## src/rtl/uart_dtm.sv

```systemverilog
// uart_dtm: UART-to-DMI debug transport; turns 6-byte command frames into one DMI request each
// and returns the 5-byte response frame {status, data[7:0], data[15:8], data[23:16], data[31:24]}.
// Ports: clk/rst_n (async active-low), rx/tx UART pins (idle high),
//        req_* DMI request channel, resp_* DMI response channel,
//        active high while a frame/transaction is in progress.
module uart_dtm #(
  parameter int ClkDiv       = 434,
  parameter int AddressWidth = 7,
  parameter int DataWidth    = 32,
  parameter int TimeoutBits  = 40
) (
  input  logic                    clk,
  input  logic                    rst_n,
  input  logic                    rx,
  output logic                    tx,
  output logic                    req_valid,
  input  logic                    req_ready,
  output logic [1:0]              req_op,
  output logic [AddressWidth-1:0] req_addr,
  output logic [DataWidth-1:0]    req_data,
  input  logic                    resp_valid,
  output logic                    resp_ready,
  input  logic [1:0]              resp_op,
  input  logic [DataWidth-1:0]    resp_data,
  output logic                    active
);
  localparam int CW = $clog2(ClkDiv);
  localparam int TL = TimeoutBits * ClkDiv;
  localparam int TW = $clog2(TL + 1);
  localparam logic [CW-1:0] BitMax  = CW'(ClkDiv - 1);
  localparam logic [CW-1:0] HalfMax = CW'(ClkDiv / 2 - 1);
  typedef enum logic [2:0] {IDLE, COLLECT, REQ, WAIT, SEND} state_e;
  logic [2:0]              sync_q;
  logic                    rx_busy_q;
  logic [CW-1:0]           rx_cnt_q;
  logic [3:0]              rx_bit_q;
  logic [7:0]              rx_sh_q;
  state_e                  state_q;
  logic [2:0]              byte_q;
  logic [1:0]              op_q;
  logic [AddressWidth-1:0] addr_q;
  logic [DataWidth-1:0]    data_q;
  logic                    req_valid_q, resp_ready_q, active_q, ovr_q;
  logic [TW-1:0]           to_q;
  logic [CW-1:0]           tx_cnt_q;
  logic [5:0]              tx_n_q;
  logic [49:0]             tx_sh_q;
  logic                    rx_s, rx_tick, rx_stb, rx_err, busy_st, load;
  logic [1:0]              ld_op;
  logic [DataWidth-1:0]    ld_data;
  logic [49:0]             tx_frame;
  always_comb begin
    rx_s     = sync_q[1];
    rx_tick  = rx_busy_q && rx_cnt_q == '0;
    rx_stb   = rx_tick && rx_bit_q == 4'd9 && rx_s;
    rx_err   = rx_tick && rx_bit_q == 4'd9 && !rx_s;
    busy_st  = state_q inside {REQ, WAIT, SEND};
    ld_op    = state_q == WAIT ? resp_op : 2'b00;
    ld_data  = state_q == WAIT ? resp_data : '0;
    // five 8N1 characters back to back, sent LSB first from bit 0
    tx_frame = {1'b1, ld_data[31:24], 1'b0, 1'b1, ld_data[23:16], 1'b0,
                1'b1, ld_data[15:8], 1'b0, 1'b1, ld_data[7:0], 1'b0,
                1'b1, ovr_q, 5'b0, ld_op, 1'b0};
    // nop/reserved ops skip the DMI and answer immediately on the 6th byte
    load     = (state_q == WAIT && resp_valid) ||
               (state_q == COLLECT && rx_stb && byte_q == 3'd5 && (op_q == 2'd0 || op_q == 2'd3));
  end
  always_ff @(posedge clk or negedge rst_n) begin
    if (!rst_n) begin
      sync_q    <= 3'b111;
      rx_busy_q <= 1'b0;
      rx_cnt_q  <= '0;
      rx_bit_q  <= '0;
      rx_sh_q   <= '0;
    end else begin
      sync_q <= {sync_q[1:0], rx};
      if (!rx_busy_q) begin
        if (sync_q[2] && !sync_q[1]) begin
          rx_busy_q <= 1'b1;
          rx_cnt_q  <= HalfMax;
          rx_bit_q  <= '0;
        end
      end else if (rx_cnt_q != '0) begin
        rx_cnt_q <= rx_cnt_q - 1'b1;
      end else begin
        rx_cnt_q <= BitMax;
        rx_bit_q <= rx_bit_q + 4'd1;
        if ((rx_bit_q == 4'd0 && rx_s) || rx_bit_q == 4'd9) rx_busy_q <= 1'b0;
        if (rx_bit_q != 4'd0 && rx_bit_q != 4'd9) rx_sh_q <= {rx_s, rx_sh_q[7:1]};
      end
    end
  end
  always_ff @(posedge clk or negedge rst_n) begin
    if (!rst_n) begin
      state_q      <= IDLE;
      byte_q       <= '0;
      op_q         <= '0;
      addr_q       <= '0;
      data_q       <= '0;
      req_valid_q  <= 1'b0;
      resp_ready_q <= 1'b0;
      active_q     <= 1'b0;
      ovr_q        <= 1'b0;
      to_q         <= '0;
      tx_cnt_q     <= '0;
      tx_n_q       <= '0;
      tx_sh_q      <= '1;
    end else begin
      case (state_q)
        IDLE: if (rx_stb) begin
          op_q     <= rx_sh_q[1:0];
          byte_q   <= 3'd1;
          active_q <= 1'b1;
          to_q     <= '0;
          state_q  <= COLLECT;
        end
        COLLECT: begin
          // only idle line time counts toward the inter-byte timeout
          to_q <= rx_busy_q ? '0 : to_q + 1'b1;
          if (rx_err || to_q == TW'(TL - 1)) begin
            state_q  <= IDLE;
            byte_q   <= '0;
            active_q <= 1'b0;
          end else if (rx_stb) begin
            byte_q <= byte_q + 3'd1;
            if (byte_q == 3'd1) addr_q <= rx_sh_q[AddressWidth-1:0];
            else data_q <= {rx_sh_q, data_q[DataWidth-1:8]};
            if (byte_q == 3'd5) begin
              byte_q <= '0;
              if (load) state_q <= SEND;
              else begin
                req_valid_q <= 1'b1;
                state_q     <= REQ;
              end
            end
          end
        end
        REQ: if (req_ready) begin
          req_valid_q  <= 1'b0;
          resp_ready_q <= 1'b1;
          state_q      <= WAIT;
        end
        WAIT: if (resp_valid) begin
          resp_ready_q <= 1'b0;
          state_q      <= SEND;
        end
        SEND: begin
          if (tx_cnt_q != '0) tx_cnt_q <= tx_cnt_q - 1'b1;
          else if (tx_n_q == 6'd49) begin
            state_q  <= IDLE;
            active_q <= 1'b0;
          end else begin
            tx_n_q   <= tx_n_q + 6'd1;
            tx_sh_q  <= {1'b1, tx_sh_q[49:1]};
            tx_cnt_q <= BitMax;
          end
        end
        default: state_q <= IDLE;
      endcase
      if (load) begin
        tx_sh_q  <= tx_frame;
        tx_n_q   <= '0;
        tx_cnt_q <= BitMax;
        ovr_q    <= 1'b0;
      end
      // a byte landing on the load edge stays flagged for the next response
      if (rx_stb && busy_st) ovr_q <= 1'b1;
    end
  end
  assign tx         = tx_sh_q[0];
  assign req_valid  = req_valid_q;
  assign req_op     = op_q;
  assign req_addr   = addr_q;
  assign req_data   = data_q;
  assign resp_ready = resp_ready_q;
  assign active     = active_q;
endmodule

```

## config.mk

```make
export PLATFORM = ihp-sg13g2
export DESIGN_NAME = uart_dtm
export DESIGN_NICKNAME = d
export VERILOG_FILES = /design/src/rtl/uart_dtm.sv
export SDC_FILE = /design/constraint.sdc
export NUM_CORES = 1
export LEC_CHECK = 0
export BUFFER_PORTS_ARGS = -buffer_cell sg13g2_buf_2
export CORE_MARGIN = 30
export CORE_UTILIZATION = 53
export DETAILED_ROUTE_END_ITERATION = 10
export PLACE_DENSITY = 0.84
export SYNTH_ARGS = -nofsm -noshare
export SYNTH_HDL_FRONTEND = slang
export SYNTH_SLANG_ARGS = --single-unit
```

## constraint.sdc

```tcl
create_clock -name clk -period 1.59 [get_ports clk]
set_clock_uncertainty 0.15 [all_clocks]
set_input_delay 0.159 -clock clk [delete_from_list [all_inputs] [get_ports clk]]
set_output_delay 0.159 -clock clk [all_outputs]
set_load 0.005 [all_outputs]
```

==> impl_summary.txt, run 1 <==
----------------------------------------------------
[Status]
  Run status ... finished, violations left
  Failing checks ... fanout limit, setup timing

[Die]
  Std cell rows ... 42
  Total Die Area ... between 40,000 and 50,000 µm²
  Number of tap instances ... 0
  Die span in x ... between 200 and 250 µm
  Floorplan die height ... 220.9 µm
  Num ports ... 84
  Initial standard-cell utilization of the core ... 0.5391
  Floorplan Core Area ... approximately 25,000 µm²

[Global routing]
  Total track usage ... 0.08375
  Number of antenna violations at the first check in global routing ... 0
  GR Util Metal4 ... 0.001526
  Remaining global-route overflow ... 0
  Metal3 Usage GRT ... 0.1165
  Largest net degree at the start of global routing ... 17
  Metal2 global-route usage ... 0.2294
  Via count of the first global-routing pass ... between 6,000 and 7,000
  First-pass GRT wire length ... about 46,000 µm
  Busiest grt layer ... Metal2

[Detailed routing]
  DRT antenna net count ... 0
  Post-detailed-routing wire length ... between 30,000 and 40,000 µm
  Detailed Route Iter0 Violations ... between 500 and 600
  Metal2 Wirelength ... 18,610 µm
  Metal4 wire len ... between 2000 and 3000 µm
  Total number of vias ... roughly 6,800
  DRC ... 0
  Length of the first detailed-routing pass in iterations ... 4
  Detailed-route vias per instance ... roughly 7
  Routed length on Metal3 ... between 10,000 and 15,000 µm
  Routed wire per std cell ... 35.98 µm

[Timing]
  Crit share post-route ... 1.071
  Worst Max-Slew Pin Slew ... about 0.30 ns
  Post-Route Hold Slack ... 0.04282 ns
  Number of failing setup endpoints in the final timing report ... 41
  Least setup slack across all paths after layout ... -0.1127 ns
  Shortest period the worst path allows ... 1.703 ns
  Achievable Freq ... 587.3 MHz
  Max-Slew Margin vs Limit ... 0.8787
  Final-report hold violation count ... 0
  Max-slew violations ... 0
  Max-fanout violation count ... 1
  RSZ-0062 raised after global routing ... true

[Clock network]
  Buffers from clock root to sink, at most ... 3
  Cell chosen for the clock root ... sg13g2_buf_8
  Clock slew at reported path FFs ... about 0.030 ns
  Total CTS buffers ... approximately 50
  Clock Sinks ... around 160
  Worst skew pair latency ... 0.38 ns
  Clock tree from TritonCTS ... done
  Maximum level of the CTS H-tree ... 5

[Power]
  Post-route total power ... between 10 and 15 mW
  Switching power total ... around 1.8 mW
  Internal power of the cells ... 8.521 mW
  Power per cell area ... between 500 and 600 nW/µm²
  Pleak ... about 700 nW
  VDD IR-drop max ... about 0.0057 V
  Proportion of power drawn by flip-flops and latches ... 0.514
  Switching Fraction ... 0.1765
  Fraction of power consumed by the clock network ... 0.429
  Fraction of power consumed by combinational cells ... 0.057

[Cells and area]
  # nets final ... between 900 and 1,000
  Most common library cell in the layout ignoring fill and taps ... sg13g2_dfrbpq_1
  Post-Layout Cell Count ... a little under 1,000
  Commonest cells after routing, fill and taps aside ... 150 x sg13g2_dfrbpq_1, 117 x sg13g2_mux2_1, 104 x sg13g2_buf_1
  Diode insertion count for antenna repair ... 0
  Proportion of layout cells with a drive suffix above 1 ... 0.2027
  Utilization of the core after routing ... 0.6875
  Area growth from synthesis to layout ... 27.53%

[Logic synthesis]
  Post-Syn Nets ... approximately 730
  Sequential cell area fraction in the yosys report ... 0.5534
  Number of warnings printed during yosys synthesis ... 1
  Number of unique standard cell types used by synthesis ... 33
  Synth Instances ... between 600 and 700
  Synthesized area per cell ... 20.00 µm²
  Post-synthesis sequential element count ... 155
  Synthesized cell area ... between 10,000 and 15,000 µm²

[Critical path]
  CP Data Required Time ... ~1.7 ns
  Worst path arrival time ... between 1.5 and 2 ns
  Cell chain of the critical path ... nor4_2, nand4_1, nor3_2, buf_2, buf_8, buf_16, mux2_1, nor2_1, a21oi_1
  Standard cell with the maximum stage delay on the critical path ... sg13g2_nand4_1
  Worst path bufs/invs ... 3
  Biggest cell delay along the critical path ... about 0.23 ns
  Crit Path Max Fanout ... 7
  Kind of cell adding the most delay to the critical path ... simple AND/OR/NAND/NOR gates
  Worst reg2reg startpoint ... tx_cnt_q[0]
  Kind of critical path ... reg2reg
  Category of the worst setup path launch point ... register
  Endpoint class of the critical path ... register
  Startpoint of the worst setup timing path ... tx_cnt_q[0]

[Place]
  IO buf count ... 83
  GPL Wtd Cong ... 0.5441
  Number of cells in the design after placement ... 849
  Half-perimeter wire length after placement ... ~18,000 µm

[Worst hold path]
  Worst hold path type ... reg2reg
  Hold Crit Start ... sync_q[0]

[Job]
  Total of max-cap violations ... 0

----------------------------------------------------
## repair_timing
| item | 4_1_cts | 5_1_grt |
|---|---|---|
| hold buffers | 39 | 0 |
| endpoints found under the hold margin | 42 | 0 |
| pin swaps | 3 | 17 |
| resized for setup | 4 | 29 |
| cloned | 0 | 0 |
| setup buffers | 4 | 16 |
| endpoints found under the setup margin | 70 | 93 |
## synth_stat cells
cell,n,area share
sg13g2_nand2_1,100,0.053
sg13g2_a21oi_1,30,0.020
sg13g2_nand2b_1,6,0.0040
sg13g2_nor3_1,8,0.0053
sg13g2_nand3b_1,1,0.00093
sg13g2_and3_1,6,0.0056
sg13g2_inv_1,27,0.011
sg13g2_buf_16,3,0.0099
sg13g2_a21o_1,6,0.0056
sg13g2_nand3_1,25,0.017
sg13g2_buf_8,10,0.017
sg13g2_a21oi_2,1,0.0011
sg13g2_buf_1,12,0.0063
sg13g2_buf_2,12,0.0079
sg13g2_nor3_2,2,0.0024
sg13g2_nor2_1,32,0.017
sg13g2_nor2_2,2,0.0016
sg13g2_a22oi_1,12,0.0095
sg13g2_xnor2_1,12,0.013
sg13g2_or4_1,2,0.0021
sg13g2_or3_1,2,0.0019
sg13g2_nor4_1,4,0.0032
sg13g2_dfrbpq_1,155,0.55
sg13g2_and4_1,6,0.0063
sg13g2_o21ai_1,43,0.028
sg13g2_mux2_1,117,0.15
sg13g2_or2_1,3,0.0020
sg13g2_buf_4,6,0.0063
sg13g2_xor2_1,9,0.0095
sg13g2_nor4_2,3,0.0048
sg13g2_nor2b_1,11,0.0073
sg13g2_and2_1,8,0.0053
sg13g2_nand4_1,10,0.0079
## final cells by class
class / count / area, µm²
Inverter: 27 / 147.0
Multi-Input combinational cell: 461 / 5374
Sequential cell: 155 / 7602
Clock inverter: 5 / 27.22
Clock buffer: 49 / 1504
Timing Repair Buffer: 265 / 2843
Fill cell: 965 / 7954
## cells by family after synthesis
| group | count (synthesis) | synth area share |
|---|---|---|
| buf+inv | 70 | 0.05845 |
| simple gates | 231 | 0.1468 |
| flops | 155 | 0.5534 |
| mux | 117 | 0.1547 |
| xor+xnor | 21 | 0.02222 |
| compound gates | 92 | 0.06437 |
## final timing paths
check,to,slack [ns],depth (start not counted)
setup / recovery,tx_sh_q[8],-0.11,9
hold / removal,sync_q[1],0.04,0
min in group asynchronous,tx_sh_q[32],0.25,2
max in group asynchronous,tx_sh_q[39],0.50,4
hold reg to reg,sync_q[1],0.04,0
setup reg to reg,tx_sh_q[8],-0.11,9
## metrics by stage
stage	instance area (µm²)	setup TNS [ns]	setup WS (ns)
global route	17500	-5.671	-0.1665
detailed placement	14990	-1.155	-0.05196
CTS	17200	0	0.001242
finish	17500	-2.590	-0.1127
floorplan	13720	0	0.03311
global placement	14990	-0.2175	-0.01566
## layer usage
layer | vias to the layer above | part of all wire
Metal4 | 6 | 0.083
Metal3 | 406 | 0.38
Metal5 | - | 0.00023
Metal1 | 3055 | -
Metal2 | 3326 | 0.54
## power by group through the flow
stage	Combinational, mW	Sequential (mW)	Clock, mW
after global routing	0.642	5.33	4.62
final	0.591	5.32	4.44
after detailed placement	0.483	5.35	0
after floorplan	0.306	5.37	0
after CTS	0.557	5.32	4.33
after global placement	0.461	5.35	0
## registers in the layout, indices dropped and copies added (netlist names), 4 cells and up
| register | cells |
|---|---|
| tx_cnt_q | 9 |
| to_q | 15 |
| rx_sh_q | 8 |
| req_data | 32 |
| tx_sh_q | 49 |
| req_addr | 7 |
| tx_n_q | 6 |
| rx_cnt_q | 9 |
| rx_bit_q | 4 |
Note: power is estimated with default switching activity, not from simulation.
==> run 2: changes to the inputs <==
--- a/config.mk
+++ b/config.mk
@@ -6,8 +6,10 @@
 export NUM_CORES = 1
 export LEC_CHECK = 0
 export BUFFER_PORTS_ARGS = -buffer_cell sg13g2_buf_2
+export CELL_PAD_IN_SITES_DETAIL_PLACEMENT = 0
+export CELL_PAD_IN_SITES_GLOBAL_PLACEMENT = 1
 export CORE_MARGIN = 30
-export CORE_UTILIZATION = 53
+export CORE_UTILIZATION = 44
 export DETAILED_ROUTE_END_ITERATION = 10
 export PLACE_DENSITY = 0.84
 export SYNTH_ARGS = -nofsm -noshare
==> impl_summary.txt, run 2 (synthesized netlist as in run 1, its figures left out) <==
----------------------------------------------------
[Detailed routing]
  Length of the first detailed-routing pass in iterations ... 4 (unchanged)
  Post-detailed-routing wire length ... 25,090 µm (-28%)
  Total number of vias ... 5,572 (-18%)
  Detailed Route Iter0 Violations ... 229 (-61%)
  DRC ... 0 (unchanged)
  Detailed-route vias per instance ... 5.865 (-17%)
  DRT antenna net count ... 0 (unchanged)
  Routed wire per std cell ... 26.41 µm (-27%)

[Cells and area]
  Most common library cell in the layout ignoring fill and taps ... sg13g2_dfrbpq_1
  Post-Layout Cell Count ... 950 (-1.2%)
  Area growth from synthesis to layout ... 26.61%
  Proportion of layout cells with a drive suffix above 1 ... 0.1916 (-0.01112)
  Commonest cells after routing, fill and taps aside ... 153 x sg13g2_dfrbpq_1, 117 x sg13g2_mux2_1, 100 x sg13g2_nand2_1
  Most flops, register ... tx_sh_q
  Number of flip-flops under the largest register name ... 49 (unchanged)
  # nets final ... 986 (-1.2%)
  Diode insertion count for antenna repair ... 0 (unchanged)
  Utilization of the core after routing ... 0.5671 (-0.1204)

[Die]
  Die span in x ... 236.6 µm (+7.1%)
  Floorplan Core Area ... 30,630 µm² (+20%)
  Initial standard-cell utilization of the core ... 0.4479 (-0.09113)
  Std cell rows ... 46 (+9.5%)
  Total Die Area ... 55,970 µm² (+15%)
  Num ports ... 84 (unchanged)
  Number of tap instances ... 0 (unchanged)
  Floorplan die height ... 236.6 µm (+7.1%)

[Place]
  Worst setup slack before clock tree synthesis ... 0.01432 ns (+0.06628 ns)
  IO buf count ... 83 (unchanged)
  Number of cells in the design after placement ... 847 (-0.24%)
  Half-perimeter wire length after placement ... 17,980 µm (-0.69%)
  GPL Wtd Cong ... 0.5375 (-1.2%)

[Global routing]
  Largest net degree at the start of global routing ... 17 (unchanged)
  First-pass GRT wire length ... 38,780 µm (-16%)
  Number of antenna violations at the first check in global routing ... 0 (unchanged)
  Total track usage ... 0.05928 (-0.02447)
  Via count of the first global-routing pass ... 5,982 (-4.9%)
  Remaining global-route overflow ... 0 (unchanged)

[Power]
  Pleak ... 982.4 nW (+45%)
  Post-route total power ... 10.16 mW (-1.8%)
  VDD IR-drop max ... 0.007833 V (+37%)
  Power per cell area ... 584.7 nW/µm² (-1.1%)

[Critical path]
  Endpoint class of the critical path ... register
  CP Data Required Time ... 1.69 ns (about the same)
  Worst path arrival time ... 1.64 ns (-0.16 ns)
  Crit Path Max Fanout ... 8 (+1)
  Kind of critical path ... reg2reg
  Category of the worst setup path launch point ... register
  Number of cells on the worst reg-to-reg path ... 8 (-1)

[Clock network]
  Clock tree from TritonCTS ... done
  Total CTS buffers ... 49 (unchanged)
  Clock slew at reported path FFs ... 0.03 ns (about the same)
  Clock Sinks ... 155 (unchanged)
  Buffers from clock root to sink, at most ... 3 (unchanged)
  Cell chosen for the clock root ... sg13g2_buf_8
  Maximum level of the CTS H-tree ... 5 (unchanged)
  Worst skew pair latency ... 0.37 ns (about the same)

[Status]
  Run status ... finished, violations left
  Failing checks ... fanout limit

[Timing]
  Number of failing setup endpoints in the final timing report ... 0 (-100%)
  Crit share post-route ... 0.9733 (-0.09757)
  Least setup slack across all paths after layout ... 0.04245 ns (+0.1551 ns)
  Worst Max-Slew Pin Slew ... 0.4319 ns (+0.1278 ns)
  Shortest period the worst path allows ... 1.548 ns (-0.1551 ns)
  Max-Slew Margin vs Limit ... 0.8277 (-0.05096)
  Max-slew violations ... 0 (unchanged)
  Achievable Freq ... 646.2 MHz (+10%)
  Max-fanout violation count ... 1 (unchanged)
  Final-report hold violation count ... 0 (unchanged)
  RSZ-0062 raised after global routing ... true
  Total negative slack for setup checks ... 0 ns (+2.590 ns)

[Worst hold path]
  Hold Path Cell Cnt ... 0 (unchanged)
  Worst hold path type ... reg2reg

[Job]
  Total of max-cap violations ... 0 (unchanged)

----------------------------------------------------
==> run 2: what timing repair did <==
item / CTS / global route
setup endpoints to repair: 7 / 85
resized for setup: 1 / 16
pin swaps: 3 / 6
setup buffers: 0 / 11
hold buffers: 38 / 0
endpoints found under the hold margin: 39 / 0
==> run 2: where the power goes <==
part | switching, mW | internal, mW
logic | 0.277 | 0.240
clock network | 1.32 | 2.99
registers | 0.0555 | 5.27
==> run 2: area by class of cell <==
cell class,instances,area (µm²)
Clock buffer,49,1504
Clock inverter,5,27.22
Fill cell,1504,13260
Inverter,27,147.0
Multi-Input combinational cell,461,5347
Sequential cell,155,7597
Timing Repair Buffer,253,2749
==> run 2: final timing paths <==
path                             start     endpoint  slack (ns)
min reg2reg                  sync_q[0]    sync_q[1]        0.04
max                        rx_cnt_q[8]  tx_sh_q[17]        0.04
max reg2reg                rx_cnt_q[8]  tx_sh_q[17]        0.04
min                          sync_q[0]    sync_q[1]        0.04
min in group asynchronous        rst_n      to_q[7]        0.06
max in group asynchronous        rst_n  tx_sh_q[22]        0.86
==> run 2: critical path, cell delays in order (launching register included) <==
cell,delay [ns]
sg13g2_dfrbpq_1,0.20
sg13g2_nor3_2,0.11
sg13g2_nand3_1,0.10
sg13g2_or4_1,0.25
sg13g2_o21ai_1,0.16
sg13g2_buf_2,0.12
sg13g2_buf_8,0.09
sg13g2_buf_16,0.08
sg13g2_mux2_1,0.16
==> run 2: metal layers <==
layer | vias up | wire (µm) | global-route usage
Metal5 | - | 0 | 0
Metal4 | 0 | 449 | 0.001651
Metal3 | 56 | 11740 | 0.1013
Metal2 | 2494 | 12890 | 0.1379
Metal1 | 3022 | - | -
==> run 2: metrics by stage <==
step                instance area, µm²  hold slack (ns)
global placement                 14980          0.03465
global route                     17370          0.04582
floorplan                        13720          0.03358
finish                           17370          0.04150
detailed placement               14980          0.03422
CTS                              17140          0.04174
==> run 3: changes to the inputs <==
--- a/config.mk
+++ b/config.mk
@@ -10,8 +10,9 @@
 export CELL_PAD_IN_SITES_GLOBAL_PLACEMENT = 1
 export CORE_MARGIN = 30
 export CORE_UTILIZATION = 44
+export CTS_CLUSTER_DIAMETER = 50
 export DETAILED_ROUTE_END_ITERATION = 10
-export PLACE_DENSITY = 0.84
+export PLACE_DENSITY_LB_ADDON = 0.1
 export SYNTH_ARGS = -nofsm -noshare
 export SYNTH_HDL_FRONTEND = slang
 export SYNTH_SLANG_ARGS = --single-unit
==> constraint.sdc (replaced) <==
create_clock -name clk -period 1.59 [get_ports clk]
set_clock_uncertainty 0.15 [all_clocks]
set_input_delay 0.318 -clock clk [delete_from_list [all_inputs] [get_ports clk]]
set_output_delay 0.318 -clock clk [all_outputs]
set_load 0.005 [all_outputs]
==> impl_summary.txt, run 3 (synthesized netlist as in run 1, its figures left out) <==
----------------------------------------------------
[Clock network]
  Clock tree from TritonCTS ... done
  Total CTS buffers ... 49 (unchanged)
  Maximum level of the CTS H-tree ... 5 (unchanged)
  Worst skew pair latency ... 0.37 ns (about the same)
  Clock Sinks ... 155 (unchanged)
  Buffers from clock root to sink, at most ... 3 (unchanged)
  Clock slew at reported path FFs ... 0.03 ns (about the same)
  Cell chosen for the clock root ... sg13g2_buf_8

[Place]
  Post-placement cell area ... 15,100 µm² (+0.82%)
  Number of cells in the design after placement ... 864 (+2.0%)
  Half-perimeter wire length after placement ... 19,430 µm (+8.0%)
  IO buf count ... 83 (unchanged)
  GPL Wtd Cong ... 0.5523 (+2.8%)

[Detailed routing]
  Total number of vias ... 5,593 (+0.38%)
  Routed wire per std cell ... 27.14 µm (+2.8%)
  Metal4 wire len ... 376 µm (-16%)
  Detailed Route Iter0 Violations ... 209 (-8.7%)
  Top sig layer ... Metal4
  Length of the first detailed-routing pass in iterations ... 4 (unchanged)
  Detailed-route vias per instance ... 5.963 (+1.7%)
  Metal2 Wirelength ... 13,360 µm (+3.6%)
  DRC ... 0 (unchanged)
  DRT antenna net count ... 0 (unchanged)
  Post-detailed-routing wire length ... 25,460 µm (+1.5%)
  Routed length on Metal3 ... 11,720 µm (-0.20%)

[Die]
  Die span in x ... 236.6 µm (unchanged)
  Total Die Area ... 55,970 µm² (unchanged)
  Std cell rows ... 46 (unchanged)
  Number of tap instances ... 0 (unchanged)
  Num ports ... 84 (unchanged)
  Initial standard-cell utilization of the core ... 0.4479 (unchanged)
  Floorplan die height ... 236.6 µm (unchanged)
  Floorplan Core Area ... 30,630 µm² (unchanged)

[Timing]
  Total negative slack for setup checks ... 0 ns (unchanged)
  Achievable Freq ... 643.7 MHz (-0.38%)
  Crit share post-route ... 0.9770 (+0.003692)
  Max-Slew Margin vs Limit ... 0.8847 (+0.05695)
  Max-slew violations ... 0 (unchanged)
  Worst Max-Slew Pin Slew ... 0.2891 ns (-0.1428 ns)
  Final-report hold violation count ... 0 (unchanged)
  Max-fanout violation count ... 1 (unchanged)
  RSZ-0062 raised after global routing ... true
  Shortest period the worst path allows ... 1.553 ns (+0.005871 ns)
  Number of failing setup endpoints in the final timing report ... 0 (unchanged)

[Critical path]
  Crit Path Max Fanout ... 8 (unchanged)
  Cell chain of the critical path ... nor3_2, nand3_1, or4_1, buf_2, o21ai_1, buf_4, buf_16, buf_2, mux2_1
  Kind of cell adding the most delay to the critical path ... simple AND/OR/NAND/NOR gates
  Number of cells on the worst reg-to-reg path ... 9 (+1)
  Worst path arrival time ... 1.65 ns (about the same)
  R2R setup slack ... 0.04 ns (about the same)
  Worst path bufs/invs ... 4 (+1)
  Endpoint class of the critical path ... register
  Startpoint of the worst setup timing path ... rx_cnt_q[8]
  Kind of critical path ... reg2reg
  Worst path depth ... 9 (+1)
  Biggest cell delay along the critical path ... 0.23 ns (-0.02 ns)
  Worst reg2reg startpoint ... rx_cnt_q[8]
  Category of the worst setup path launch point ... register
  Most used cell, CP ... sg13g2_buf_2
  Crit Reg-Reg Endpoint ... tx_sh_q[42]
  CP Data Required Time ... 1.69 ns (about the same)
  Standard cell with the maximum stage delay on the critical path ... sg13g2_or4_1

[Global routing]
  Total track usage ... 0.06103 (+0.001752)
  First-pass GRT wire length ... 39,460 µm (+1.7%)
  Via count of the first global-routing pass ... 6,028 (+0.77%)
  Number of antenna violations at the first check in global routing ... 0 (unchanged)
  Largest net degree at the start of global routing ... 17 (unchanged)
  Remaining global-route overflow ... 0 (unchanged)

[Power]
  VDD IR-drop max ... 0.009915 V (+27%)
  Post-route total power ... 10.13 mW (-0.25%)
  Power per cell area ... 592.1 nW/µm² (+1.3%)
  Pleak ... 968.6 nW (-1.4%)

[Worst hold path]
  Hold Path Cell Cnt ... 3 (+3)
  Hold Crit Start ... resp_data[29]
  End of the worst hold path ... tx_sh_q[46]
  Worst hold path type ... in2reg

[Cells and area]
  Most common library cell in the layout ignoring fill and taps ... sg13g2_dfrbpq_1
  Final instance area ... 17,110 µm² (-1.5%)
  Most flops, register ... tx_sh_q
  Commonest cells after routing, fill and taps aside ... 154 x sg13g2_dfrbpq_1, 117 x sg13g2_mux2_1, 113 x sg13g2_buf_2
  Fill count ... 1,644 (+9.3%)
  Post-Layout Cell Count ... 938 (-1.3%)
  Number of flip-flops under the largest register name ... 49 (unchanged)
  Area growth from synthesis to layout ... 24.72%
  Proportion of layout cells with a drive suffix above 1 ... 0.2132 (+0.02164)
  Utilization of the core after routing ... 0.5586 (-0.008471)
  Diode insertion count for antenna repair ... 0 (unchanged)
  # nets final ... 974 (-1.2%)

[Job]
  Total of max-cap violations ... 0 (unchanged)

[Status]
  Failing checks ... fanout limit
  Run status ... finished, violations left

----------------------------------------------------
-- run 3: changes by cell type in the layout (fill, tap and decap cells not counted), sizes merged --
cell and change:
buf +20, dlygate4sd3 -32
-- run 3: routing by layer --
metal   track usage  up-vias
Metal5            0        -
Metal3       0.1029       49
Metal4     0.002751        0
Metal2       0.1427     2546
Metal1            -     2998
-- run 3: where the power goes --
group	switching [mW]	internal, mW	total (mW)
clock network	1.31	2.99	4.30
registers	0.0503	5.27	5.32
logic	0.285	0.221	0.507
-- run 3: per-stage QoR --
step                hold slack [ns]  worst slack (ns)
floorplan                   0.03358           0.03311
global placement            0.03674         -0.009456
detailed placement          0.03646          -0.05279
CTS                       0.0007380         0.0003462
global route               0.001722          -0.05502
finish                      0.02899           0.03658
-- run 3: cell type report --
cell class,count,area (µm²),area share
Sequential cell,155,7595,0.4439
Multi-Input combinational cell,461,5338,0.3119
Timing Repair Buffer,241,2500,0.1461
Clock buffer,49,1504,0.08790
Inverter,27,147.0,0.008589
Clock inverter,5,27.22,0.001591
-- run 3: tightest hold or removal path, delay by kind of cell --
kind / cells / cell delay [ns]
and+or+nand+nor: 1 / 0.03
buffers and inverters: 1 / 0.06
muxes: 1 / 0.08
-- run 3: worst max-delay path by stage --
stage and to:
2_1_floorplan req_data[25], 3_3_place_gp tx_sh_q[15], 3_5_place_dp tx_sh_q[16], 4_1_cts req_data[4], 5_1_grt tx_sh_q[45], 6_report tx_sh_q[42]
-- run 3: timing repair --
action,in CTS,in global routing
setup buffers,1,13
gates resized for setup,2,33
hold buffers,5,1
endpoints found under the hold margin,5,1
setup endpoints to repair,19,96
pin swaps,1,13
